## src/rtl/quad_pkg.sv

```systemverilog
// Shared types and helpers for the quadrature step generator.
package quad_pkg;

    typedef enum logic [1:0] {
        IDLE = 2'd0,
        RUN  = 2'd1,
        FIN  = 2'd2
    } state_t;

    localparam logic [1:0] PH_00 = 2'b00;
    localparam logic [1:0] PH_10 = 2'b10;
    localparam logic [1:0] PH_11 = 2'b11;
    localparam logic [1:0] PH_01 = 2'b01;

    localparam logic DIR_UP   = 1'b1;
    localparam logic DIR_DOWN = 1'b0;

    // Gray-code step of the {A,B} pair: up walks 00-10-11-01, down walks the reverse.
    function automatic logic [1:0] next_phase(input logic [1:0] phase, input logic dir);
        logic [1:0] nxt;
        nxt = phase;
        case (phase)
            PH_00:   nxt = (dir == DIR_UP) ? PH_10 : PH_01;
            PH_10:   nxt = (dir == DIR_UP) ? PH_11 : PH_00;
            PH_11:   nxt = (dir == DIR_UP) ? PH_01 : PH_10;
            PH_01:   nxt = (dir == DIR_UP) ? PH_00 : PH_11;
            default: nxt = PH_00;
        endcase
        return nxt;
    endfunction

endpackage

```

## src/rtl/quad_encoder_gen_step_timer.sv

```systemverilog
// Reloadable down-counter that paces quadrature edges; tick_c fires on the zero count.
module quad_step_timer #(
    parameter int unsigned STEP_DIV = 16
) (
    input  logic clk,
    input  logic reset,
    input  logic load,
    input  logic en,
    output logic tick_c
);

    localparam int unsigned TMR_W = (STEP_DIV > 1) ? $clog2(STEP_DIV) : 1;
    localparam logic [TMR_W-1:0] RELOAD = TMR_W'(STEP_DIV - 1);

    logic [TMR_W-1:0] count_q;

    assign tick_c = en && (count_q == '0);

    // Load on command accept, otherwise count down and wrap to the reload value.
    always_ff @(posedge clk or negedge reset) begin
        if (!reset) begin
            count_q <= '0;
        end else if (load) begin
            count_q <= RELOAD;
        end else if (en) begin
            count_q <= (count_q == '0) ? RELOAD : (count_q - TMR_W'(1));
        end
    end

endmodule

```

## src/rtl/quad_encoder_gen.sv

```systemverilog
// Quadrature signal generator: turns direction/step commands into A/B edges,
// one edge every STEP_DIV clocks, and tracks the net position emitted.
// Define QUAD_BOUNCE_EN to add a contact-bounce pattern after every edge.
module quad_encoder_gen
    import quad_pkg::*;
#(
    parameter int unsigned STEP_DIV = 16,
    parameter int unsigned CNT_W    = 8
) (
    input  logic             clk,
    input  logic             reset,
    input  logic             cmd_valid,
    output logic             cmd_ready,
    input  logic             cmd_dir,
    input  logic [CNT_W-1:0] cmd_steps,
    output logic             enc_a,
    output logic             enc_b,
    output logic             busy,
    output logic             done,
    output logic [CNT_W-1:0] position
);

    if (STEP_DIV < 4 || STEP_DIV > 65535) begin : g_bad_step_div
        $error("quad_encoder_gen: STEP_DIV must be within 4..65535");
    end

`ifdef QUAD_BOUNCE_EN
    if (STEP_DIV < 8) begin : g_bad_bounce_div
        $error("quad_encoder_gen: bounce shaping needs STEP_DIV >= 8");
    end
`endif

    state_t           state_q;
    state_t           state_n;
    logic             load_c;
    logic             tick_c;
    logic             ready_n;
    logic             busy_n;
    logic             done_n;
    logic             dir_q;
    logic [CNT_W-1:0] remaining_q;
    logic [1:0]       phase_q;
    logic [1:0]       phase_nxt_c;

    assign phase_nxt_c = next_phase(phase_q, dir_q);

    quad_step_timer #(
        .STEP_DIV (STEP_DIV)
    ) u_timer (
        .clk    (clk),
        .reset  (reset),
        .load   (load_c),
        .en     (state_q == RUN),
        .tick_c (tick_c)
    );

    // State register.
    always_ff @(posedge clk or negedge reset) begin
        if (!reset) begin
            state_q <= IDLE;
        end else begin
            state_q <= state_n;
        end
    end

    // Next state and the handshake/status values to register alongside it.
    always_comb begin
        state_n = state_q;
        load_c  = 1'b0;
        case (state_q)
            IDLE: begin
                if (cmd_valid && cmd_ready) begin
                    if (cmd_steps == '0) begin
                        state_n = FIN;
                    end else begin
                        state_n = RUN;
                        load_c  = 1'b1;
                    end
                end
            end
            RUN: begin
                // Remaining hits zero on the final edge; leave the cycle after it.
                if (remaining_q == '0) begin
                    state_n = FIN;
                end
            end
            FIN:     state_n = IDLE;
            default: state_n = IDLE;
        endcase
        ready_n = (state_n == IDLE);
        busy_n  = (state_n == RUN);
        done_n  = (state_n == FIN);
    end

    // Registered status outputs, aligned with the state register.
    always_ff @(posedge clk or negedge reset) begin
        if (!reset) begin
            cmd_ready <= 1'b1;
            busy      <= 1'b0;
            done      <= 1'b0;
        end else begin
            cmd_ready <= ready_n;
            busy      <= busy_n;
            done      <= done_n;
        end
    end

    // Latch the command and count down the edges still owed.
    always_ff @(posedge clk or negedge reset) begin
        if (!reset) begin
            dir_q       <= DIR_UP;
            remaining_q <= '0;
        end else if (load_c) begin
            dir_q       <= cmd_dir;
            remaining_q <= cmd_steps;
        end else if (tick_c) begin
            remaining_q <= remaining_q - CNT_W'(1);
        end
    end

    // Clean phase and net position; phase carries over between commands.
    always_ff @(posedge clk or negedge reset) begin
        if (!reset) begin
            phase_q  <= PH_00;
            position <= '0;
        end else if (tick_c) begin
            phase_q  <= phase_nxt_c;
            position <= (dir_q == DIR_UP) ? (position + CNT_W'(1)) : (position - CNT_W'(1));
        end
    end

`ifdef QUAD_BOUNCE_EN
    logic [2:0] bounce_q;
    logic [1:0] old_q;

    // Output shaper: new, old, new, old, then settle on new after each edge.
    always_ff @(posedge clk or negedge reset) begin
        if (!reset) begin
            enc_a    <= 1'b0;
            enc_b    <= 1'b0;
            bounce_q <= 3'd0;
            old_q    <= PH_00;
        end else if (tick_c) begin
            {enc_a, enc_b} <= phase_nxt_c;
            old_q          <= phase_q;
            bounce_q       <= 3'd1;
        end else if (bounce_q != 3'd0) begin
            {enc_a, enc_b} <= bounce_q[0] ? old_q : phase_q;
            bounce_q       <= (bounce_q == 3'd4) ? 3'd0 : (bounce_q + 3'd1);
        end
    end
`else
    // Clean output: A/B flops follow the phase on each edge.
    always_ff @(posedge clk or negedge reset) begin
        if (!reset) begin
            enc_a <= 1'b0;
            enc_b <= 1'b0;
        end else if (tick_c) begin
            {enc_a, enc_b} <= phase_nxt_c;
        end
    end
`endif

endmodule
```

## config.mk

```make
export PLATFORM = ihp-sg13g2
export DESIGN_NAME = quad_encoder_gen
export DESIGN_NICKNAME = d
export VERILOG_FILES = /design/src/rtl/quad_pkg.sv /design/src/rtl/quad_encoder_gen_step_timer.sv /design/src/rtl/quad_encoder_gen.sv
export SDC_FILE = /design/constraint.sdc
export NUM_CORES = 1
export LEC_CHECK = 0
export BUFFER_PORTS_ARGS = -buffer_cell sg13g2_buf_1
export CAP_MARGIN = 15
export CORE_MARGIN = 20
export CORE_UTILIZATION = 53
export DETAILED_ROUTE_END_ITERATION = 12
export GPL_ROUTABILITY_DRIVEN = 0
export HOLD_SLACK_MARGIN = 0.15
export PLACE_DENSITY = 0.82
export SYNTH_ARGS = -nofsm -noshare
export SYNTH_HDL_FRONTEND = slang
export SYNTH_SLANG_ARGS = --single-unit
```

## constraint.sdc

```tcl
create_clock -name clk -period 1.12 [get_ports clk]
set_input_delay 0.224 -clock clk [delete_from_list [all_inputs] [get_ports clk]]
set_output_delay 0.224 -clock clk [all_outputs]
set_load 0.05 [all_outputs]
```

==> results.sh, run 1 <==
export IMPL_outcome="finished, final reports clean"
export IMPL_start_util=0.580
export IMPL_start_kind="register"
export IMPL_grt_first_pass_wirelength_um=7520
export IMPL_dp_hpwl_um=3750
export IMPL_worst_pin_slew_ns=0.251
export IMPL_coreArea_um2=4440
export IMPL_die_area_um2=12000
export IMPL_p_total_w=0.00149
export IMPL_reg2reg_from="done$_DFF_PN0_"
export IMPL_synthCells=145
export IMPL_layout_common_cells="buf_1 (40), dfrbpq_1 (25), o21ai_1 (13), xnor2_1 (13)"
export IMPL_pwr_density_cell_nw_per_um2=517
export IMPL_antenna_found_initial=0
export IMPL_firstDrtPassIters=4
export IMPL_intPower_w=0.00129
export IMPL_clk_latency_ns=0.21
export IMPL_relSlewSlack=0.900
export IMPL_crit_path_cell_trace="nand2b_2 > buf_1 > nor4_1 > a22oi_1 > xnor2_1"
export IMPL_syn_area_um2=2580
export IMPL_cts_buffer_depth=2
export IMPL_fp_dieW_um=110
export IMPL_hold_path_depth=2
export IMPL_ys_seq_area_frac=0.494
export IMPL_r2r_end="position[7]$_DFFE_PN0P_"
export IMPL_irDropWorstVdd_mv=2.91
export IMPL_wl_per_cell_um=24.1
export IMPL_min_from="cmd_steps[4]"
export IMPL_numCtsBuffers=5
export IMPL_avgViaCountPerCell=6.22
export IMPL_crit_path_max_incr_delay_ns=0.23
export IMPL_cts_tree="built"
export IMPL_cp_data_required_time_ns=1.21
export IMPL_cpLargestDelayFamily="simple AND/OR/NAND/NOR gates"
export IMPL_fin_util=0.650
export IMPL_netSwitchingPower_w=0.000205
export IMPL_top_level_ports=25
export IMPL_area_growth_pct=12.1
export IMPL_slew_violations=0
export IMPL_taps=0
export IMPL_placementRows=17
export IMPL_max_freq_mhz=927
export IMPL_setup_violations=0
export IMPL_fin_skew_ns=0.00743
export IMPL_nets=201
export IMPL_period_share=0.963
export IMPL_drive_above_1_share=0.0899
export IMPL_crit_arrival_ns=1.17
export IMPL_grt_pass1_vias=1272
export IMPL_root_buffer="buf_2"
export IMPL_whs_ns=0.213
export IMPL_netSwitchingFraction=0.137
export IMPL_min_path_type="input port to register"
export IMPL_htreeDepth=2
export IMPL_drtIter0Drc=75
export IMPL_grt_start_max_net_pins=9
export IMPL_cp_startpoint="done$_DFF_PN0_"
export IMPL_rsz0062_at_grt="true"
export IMPL_r2r_cells=5
export IMPL_drt_total_wl_um=4560
export IMPL_cts_sinks=26
export IMPL_synth_cell_type_count=35
export IMPL_maxCapViolations=0
export IMPL_synthFlopType="dfrbpq_1"
export IMPL_grt_overflow=0
export IMPL_syn_area_per_cell_um2=17.8
export IMPL_yosysTopAreaCellShare=0.494
export IMPL_die_y_um=110
export IMPL_synth_top_area_cell="dfrbpq_1"
export IMPL_drc=0
export IMPL_dr_total_vias=1176
export IMPL_fin_crit_ns=1.08
export IMPL_finalHoldViolCount=0
export IMPL_cp_max_fo=5
export IMPL_crit_buf_inv=1
export IMPL_power_frac_seq=0.791
export IMPL_clkSlewWorstSetupHoldPaths_ns=0.08
export IMPL_synth_seq_cells=26
export IMPL_drv_fanout=0
export IMPL_power_frac_clock=0.188
export IMPL_critPathKind="register to register"
export IMPL_ys_top_cells_by_area="dfrbpq_1 (49%), xnor2_1 (7.3%), o21ai_1 (4.6%)"
export IMPL_grt_use_total=0.0553
export IMPL_yosysWarnings=1
export IMPL_mostFrequentLayoutCell="buf_1"
export IMPL_p_comb_frac=0.021
export IMPL_io_buffers=24
export IMPL_slowest_stage="dfrbpq_1"
export IMPL_worstHoldEndpoint="remaining_q[4]$_DFFE_PN0P_"
export IMPL_cp_end_kind="register"
export IMPL_antenna_cells=0
export IMPL_synth_fp_nets=157
export IMPL_power_leakage_nw=109
export IMPL_rrSetupSlack_ns=0.04
export IMPL_ant_nets=0
==> area by class of cell <==
class                           count  area, µm²
Clock inverter                      2       10.9
Multi-Input combinational cell    109       1210
Sequential cell                    26       1280
Clock buffer                        5       45.4
Inverter                            4       21.8
Fill cell                         228       1550
Timing Repair Buffer               43        325
==> kinds of logic after synthesis <==
family	synth area share
flops	0.494
compound gates	0.101
xor+xnor	0.0901
buf+inv	0.0359
simple gates	0.250
mux	0.0282
==> worst max-delay path by stage <==
stage | endpoint | cells after the start
4_1_cts | position[7]$_DFFE_PN0P_ | 5
3_3_place_gp | remaining_q[5]$_DFFE_PN0P_ | 6
5_1_grt | remaining_q[4]$_DFFE_PN0P_ | 4
6_report | position[7]$_DFFE_PN0P_ | 5
3_5_place_dp | remaining_q[5]$_DFFE_PN0P_ | 6
2_1_floorplan | remaining_q[7]$_DFFE_PN0P_ | 4
==> metrics by stage <==
step | setup slack, ns | TNS [ns] | instances | cell area, µm²
final | 0.0415 | 0 | 189 | 2890
after detailed placement | 0.0106 | 0 | 179 | 2800
after global placement | 0.0682 | 0 | 179 | 2800
after global routing | -0.00654 | -0.0117 | 189 | 2890
after floorplan | 0.0139 | 0 | 145 | 2580
after CTS | 0.0462 | 0 | 186 | 2860
==> synthesized netlist by cell type (3+ instances only) <==
cell	instances
inv_1	4
nand3_1	6
nand2_1	8
xnor2_1	13
a21oi_1	5
xor2_1	3
mux2_1	4
o21ai_1	13
or2_1	6
nor3_1	8
nor4_1	7
dfrbpq_1	26
a22oi_1	4
nor2_1	8
==> power groups by stage <==
stage	registers (W)	clock network, W	logic (W)
final	0.00118	0.000281	0.0000310
after global routing	0.00118	0.000322	0.0000340
after CTS	0.00118	0.000286	0.0000291
after detailed placement	0.00121	0	0.0000289
after global placement	0.00121	0	0.0000274
after floorplan	0.00121	0	0.00000129
==> sequential cells by signal, summed over array words and instances, names as in the netlist <==
| signal | flops |
|---|---|
| position | 8 |
| remaining_q | 8 |
| u_timer.count_q | 4 |
| phase_q | 2 |
| busy | 1 |
| cmd_ready | 1 |
| dir_q | 1 |
| done | 1 |
==> repair_timing <==
item	in CTS	in global routing
resized for setup	0	1
setup endpoints to repair	0	4
setup buffers	0	2
hold buffers	0	1
endpoints found under the hold margin	0	1
==> routing by layer <==
layer   global-route usage  wire [µm]  share of wire
Metal5                   0          0              0
Metal3              0.0851       1890           0.41
Metal4                   0         84          0.018
Metal2               0.144       2590           0.57
==> worst reg2reg max path, stage by stage (launching register included) <==
cell and delay, ns:
dfrbpq_1 0.23, nand2b_2 0.16, buf_1 0.14, nor4_1 0.20
a22oi_1 0.14, xnor2_1 0.11
(Power assumes the default switching activity.)
==> run 2: changes to the inputs <==
CORE_UTILIZATION = 56   (was 53)
PLACE_DENSITY = 0.86   (was 0.82)
==> run 2 against run 1 <==
Net effect:
- critical path depth is the same
- global-route usage rose by 0.24 points
- clock skew grew 0.0050 ns
- non-clock buffer count fell by 3
- flip-flop and latch count stayed put
- clock power rose by 3%
- cell count is 1.6% lower
- combinational power up 15%
- worst setup slack better by 0.048 ns
- highest routed layer unchanged
- clock-buffer cell count unchanged
- via count grew 1.0%
- largest cell class unchanged
- first-iteration DRC count fell by 19%
==> results.sh, run 2 (synthesized netlist as in run 1, its figures left out) <==
export IMPL_cp_data_required_time_ns=1.19
export IMPL_grt_use_total=0.0578
export IMPL_reg2reg_from="busy$_DFF_PN0_"
export IMPL_grt_overflow=0
export IMPL_cp_max_fo=6
export IMPL_maxCapViolations=0
export IMPL_cts_resized_gates=0
export IMPL_dp_hpwl_um=3610
export IMPL_top_level_ports=25
export IMPL_avgViaCountPerCell=6.39
export IMPL_dp_slack_ns=0.00281
export IMPL_io_buffers=24
export IMPL_critPathKind="register to register"
export IMPL_cp_end_kind="register"
export IMPL_power_leakage_nw=103
export IMPL_setup_ws_ns=0.0892
export IMPL_die_y_um=108
export IMPL_wl_metal4_um=147
export IMPL_slew_violations=0
export IMPL_outcome="finished, final reports clean"
export IMPL_period_share=0.920
export IMPL_pwr_density_cell_nw_per_um2=520
export IMPL_finalHoldViolCount=0
export IMPL_drt_total_wl_um=4430
export IMPL_antenna_found_initial=0
export IMPL_start_kind="register"
export IMPL_layout_common_cells="buf_1 (36), dfrbpq_1 (26), o21ai_1 (13), xnor2_1 (13)"
export IMPL_hold_path_depth=3
export IMPL_grt_start_max_net_pins=9
export IMPL_drive_above_1_share=0.0914
export IMPL_firstDrtPassIters=4
export IMPL_dr_total_vias=1188
export IMPL_clk_latency_ns=0.21
export IMPL_grt_first_pass_wirelength_um=7260
export IMPL_area_growth_pct=12.4
export IMPL_start_util=0.597
export IMPL_fin_tns_setup_ns=0
export IMPL_drtIter0Drc=61
export IMPL_nets=198
export IMPL_worstHoldEndpoint="remaining_q[6]$_DFFE_PN0P_"
export IMPL_clkSlewWorstSetupHoldPaths_ns=0.08
export IMPL_setup_violations=0
export IMPL_wl_per_cell_um=23.8
export IMPL_cts_sinks=26
export IMPL_antenna_cells=0
export IMPL_ant_nets=0
export IMPL_rrSetupSlack_ns=0.09
export IMPL_worst_pin_slew_ns=0.231
export IMPL_die_area_um2=11600
export IMPL_cts_tree="built"
export IMPL_coreArea_um2=4320
export IMPL_drv_fanout=0
export IMPL_rsz0062_at_grt="false"
export IMPL_fin_skew_ns=0.0125
export IMPL_numCtsBuffers=5
export IMPL_fin_crit_ns=1.03
export IMPL_min_from="cmd_steps[6]"
export IMPL_reg_top3="position: 8 flops, remaining_q: 8 flops, u_timer.count_q: 4 flops"
export IMPL_root_buffer="buf_2"
export IMPL_relSlewSlack=0.908
export IMPL_cts_buffer_depth=2
export IMPL_htreeDepth=2
export IMPL_fp_dieW_um=108
export IMPL_mostFrequentLayoutCell="buf_1"
export IMPL_r2r_cells=5
export IMPL_wl_metal2_um=2380
export IMPL_crit_arrival_ns=1.11
export IMPL_min_path_type="input port to register"
export IMPL_grt_pass1_vias=1210
export IMPL_max_freq_mhz=970
export IMPL_taps=0
export IMPL_cp_startpoint="busy$_DFF_PN0_"
export IMPL_placementRows=17
export IMPL_drc=0
export IMPL_irDropWorstVdd_mv=3.82
export IMPL_r2r_end="phase_q[1]$_DFFE_PN0P_"
export IMPL_wl_metal3_um=1910
run 2: how the worst max path moves through the flow:
stage                                           to  cells past startpoint
floorplan               remaining_q[7]$_DFFE_PN0P_                      4
global placement        remaining_q[5]$_DFFE_PN0P_                      6
detailed placement  u_timer.count_q[3]$_DFFE_PN0P_                      6
CTS                        position[7]$_DFFE_PN0P_                      5
global route            remaining_q[4]$_DFFE_PN0P_                      4
finish                      phase_q[1]$_DFFE_PN0P_                      5
run 2: final cells by class:
class | count | area [µm²]
timing repair buffer | 40 | 334
sequential | 26 | 1270
multi-input combinational | 109 | 1210
inverter | 4 | 21.8
clock buffer | 5 | 45.4
clock inverter | 2 | 10.9
fill | 215 | 1420
run 2: per-stage QoR:
stage / hold WS [ns] / std cells / power, W / cell area (µm²) / util
2_1_floorplan: 0.285 / 145 / 0.00121 / 2580 / -
3_3_place_gp: 0.269 / 178 / 0.00124 / 2820 / 0.654
3_5_place_dp: 0.275 / 178 / 0.00124 / 2820 / 0.654
4_1_cts: 0.204 / 186 / 0.00151 / 2900 / 0.671
5_1_grt: 0.193 / 186 / 0.00155 / 2900 / 0.671
6_report: 0.212 / 186 / 0.00151 / 2900 / 0.671
run 2: timing repair:
action	CTS	global route
endpoints found under the hold margin	1	0
endpoints found under the setup margin	0	0
setup buffers	0	0
hold buffers	1	0
run 2: per-layer routing:
metal	up-vias	track usage	part of all wire
Metal1	625	-	-
Metal2	537	0.153	0.54
Metal3	26	0.0868	0.43
Metal4	0	0	0.033
Metal5	-	0	0
run 2: worst max-delay path, cell delays in order, from the launching register on:
cell and delay [ns]:
dfrbpq_1 0.25, nor2b_2 0.17, nand3_1 0.09, buf_1 0.16, buf_1 0.14, o21ai_1 0.11
run 2: report_power, final:
group	internal [W]	switching [W]	total, W
combinational	0.0000158	0.0000200	0.0000358
sequential	0.00118	0	0.00118
clock	0.0000955	0.000194	0.000289
total	0.00129	0.000214	0.00151
==> run 3: changes to the inputs <==
CORE_UTILIZATION = 40   (was 56)
PLACE_DENSITY = 0.66   (was 0.86)
==> run 3 against run 2 <==
Net effect:
- core utilization fell by 19 points
- clock-buffer cell count did not move
- design area rose by 0.44%
- sequential share of layout area fell by 0.19 points
- clock skew fell by 0.0070 ns
- first-iteration DRC count rose by 6.6%
- non-clock buffer count rose by 1
- combinational power fell by 19%
- flip-flop and latch count did not move
- wire length rose by 11%
- worst hold slack got worse by 0.047 ns
- largest cell class unchanged
- highest routed layer unchanged
==> results.sh, run 3 (synthesized netlist as in run 1, its figures left out) <==
export IMPL_pwr_density_cell_nw_per_um2=549
export IMPL_cpLargestDelayFamily="simple AND/OR/NAND/NOR gates"
export IMPL_die_area_um2=14500
export IMPL_crit_path_cell_trace="or3_1 > nor3_2 > a221oi_1 > nor4_2"
export IMPL_firstDrtPassIters=4
export IMPL_rsz0062_at_grt="false"
export IMPL_fin_crit_ns=1.04
export IMPL_period_share=0.927
export IMPL_placementRows=20
export IMPL_clk_latency_ns=0.20
export IMPL_grt_overflow=0
export IMPL_worst_pin_slew_ns=0.254
export IMPL_htreeDepth=2
export IMPL_dp_hpwl_um=3940
export IMPL_taps=0
export IMPL_cp_end_kind="register"
export IMPL_io_buffers=24
export IMPL_cp_startpoint="remaining_q[1]$_DFFE_PN0P_"
export IMPL_setup_ws_ns=0.0813
export IMPL_cts_hold_buf=0
export IMPL_crit_arrival_ns=1.11
export IMPL_die_y_um=120
export IMPL_nets=199
export IMPL_fin_area_um2=2910
export IMPL_reg_top3="position: 8 flops, remaining_q: 8 flops, u_timer.count_q: 4 flops"
export IMPL_grt_pass1_vias=1216
export IMPL_drtIter0Drc=65
export IMPL_finalHoldViolCount=0
export IMPL_cts_buffer_depth=2
export IMPL_ant_nets=0
export IMPL_grt_first_pass_wirelength_um=7600
export IMPL_avgViaCountPerCell=6.30
export IMPL_dr_total_vias=1179
export IMPL_max_freq_mhz=963
export IMPL_fin_skew_ns=0.00551
export IMPL_crit_buf_inv=0
export IMPL_drive_above_1_share=0.112
export IMPL_maxCapViolations=0
export IMPL_relSlewSlack=0.899
export IMPL_antenna_found_initial=0
export IMPL_placed_area_um2=2800
export IMPL_area_growth_pct=12.9
export IMPL_fin_tns_setup_ns=0
export IMPL_start_util=0.428
export IMPL_start_kind="register"
export IMPL_power_leakage_nw=208
export IMPL_cp_max_fo=4
export IMPL_slowest_stage="dfrbpq_1"
export IMPL_top_level_ports=25
export IMPL_min_path_type="input port to register"
export IMPL_mostFrequentLayoutCell="buf_1"
export IMPL_layout_common_cells="buf_1 (37), dfrbpq_1 (26), o21ai_1 (13), xnor2_1 (13)"
export IMPL_cts_sinks=26
export IMPL_fp_dieW_um=120
export IMPL_crit_path_max_incr_delay_ns=0.22
export IMPL_drc=0
export IMPL_antenna_cells=0
export IMPL_drv_fanout=0
export IMPL_min_from="cmd_dir"
export IMPL_critPathKind="register to register"
export IMPL_reg2reg_from="remaining_q[1]$_DFFE_PN0P_"
export IMPL_grt_use_total=0.0487
export IMPL_coreArea_um2=6020
export IMPL_clkSlewWorstSetupHoldPaths_ns=0.05
export IMPL_cts_tree="built"
export IMPL_fin_util=0.483
export IMPL_root_buffer="buf_4"
export IMPL_cp_data_required_time_ns=1.19
export IMPL_outcome="finished, final reports clean"
export IMPL_wl_per_cell_um=26.3
export IMPL_dp_slack_ns=0.00543
export IMPL_grt_start_max_net_pins=9
export IMPL_setup_violations=0
export IMPL_numCtsBuffers=5
export IMPL_drt_total_wl_um=4920
export IMPL_slew_violations=0
export IMPL_irDropWorstVdd_mv=2.86
[run 3: path summary, 6_finish.rpt]
path	depth (start not counted)	slack, ns	to
max reg2reg	4	0.08	remaining_q[7]$_DFFE_PN0P_
min reg2reg	1	0.29	position[7]$_DFFE_PN0P_
min	2	0.17	dir_q$_DFFE_PN1P_
max in group asynchronous	2	0.56	remaining_q[3]$_DFFE_PN0P_
max	4	0.08	remaining_q[7]$_DFFE_PN0P_
min in group asynchronous	1	0.31	u_timer.count_q[3]$_DFFE_PN0P_
[run 3: what timing repair did]
item                                   CTS  global route
setup endpoints to repair                0             8
resized for setup                        0             3
endpoints found under the hold margin    0             0
setup buffers                            0             1
[run 3: power by group]
part / internal [W] / switching, W
registers: 0.00119 / 0
clock network: 0.000171 / 0.000208
logic: 0.00000879 / 0.0000202
[run 3: metal layers]
metal | vias up | share of wire | GRT usage | wire, µm
Metal4 | 0 | 0.029 | 0 | 142
Metal3 | 24 | 0.47 | 0.0789 | 2320
Metal2 | 533 | 0.50 | 0.121 | 2460
Metal5 | - | 0 | 0 | 0
Metal1 | 622 | - | - | -
[run 3: final cells by class]
class / count / area (µm²)
flip-flops and latches: 26 / 1270
clock inverters: 2 / 10.9
inverters: 4 / 21.8
repair buffers: 41 / 305
clock buffers: 5 / 72.6
multi-input cells: 109 / 1220
fillers: 354 / 3120
[run 3: metrics by stage]
| step | hold WS [ns] | std cells | total power [W] |
|---|---|---|---|
| 6_report | 0.165 | 187 | 0.00160 |
| 5_1_grt | 0.163 | 187 | 0.00164 |
| 2_1_floorplan | 0.285 | 145 | 0.00121 |
| 4_1_cts | 0.162 | 186 | 0.00161 |
| 3_3_place_gp | 0.270 | 179 | 0.00123 |
| 3_5_place_dp | 0.272 | 179 | 0.00123 |
[run 3: worst reg2reg max path, stage delays in order (launching register included)]
cell      delay [ns]
dfrbpq_1        0.22
or3_1           0.22
nor3_2          0.18
a221oi_1        0.13
nor4_2          0.15
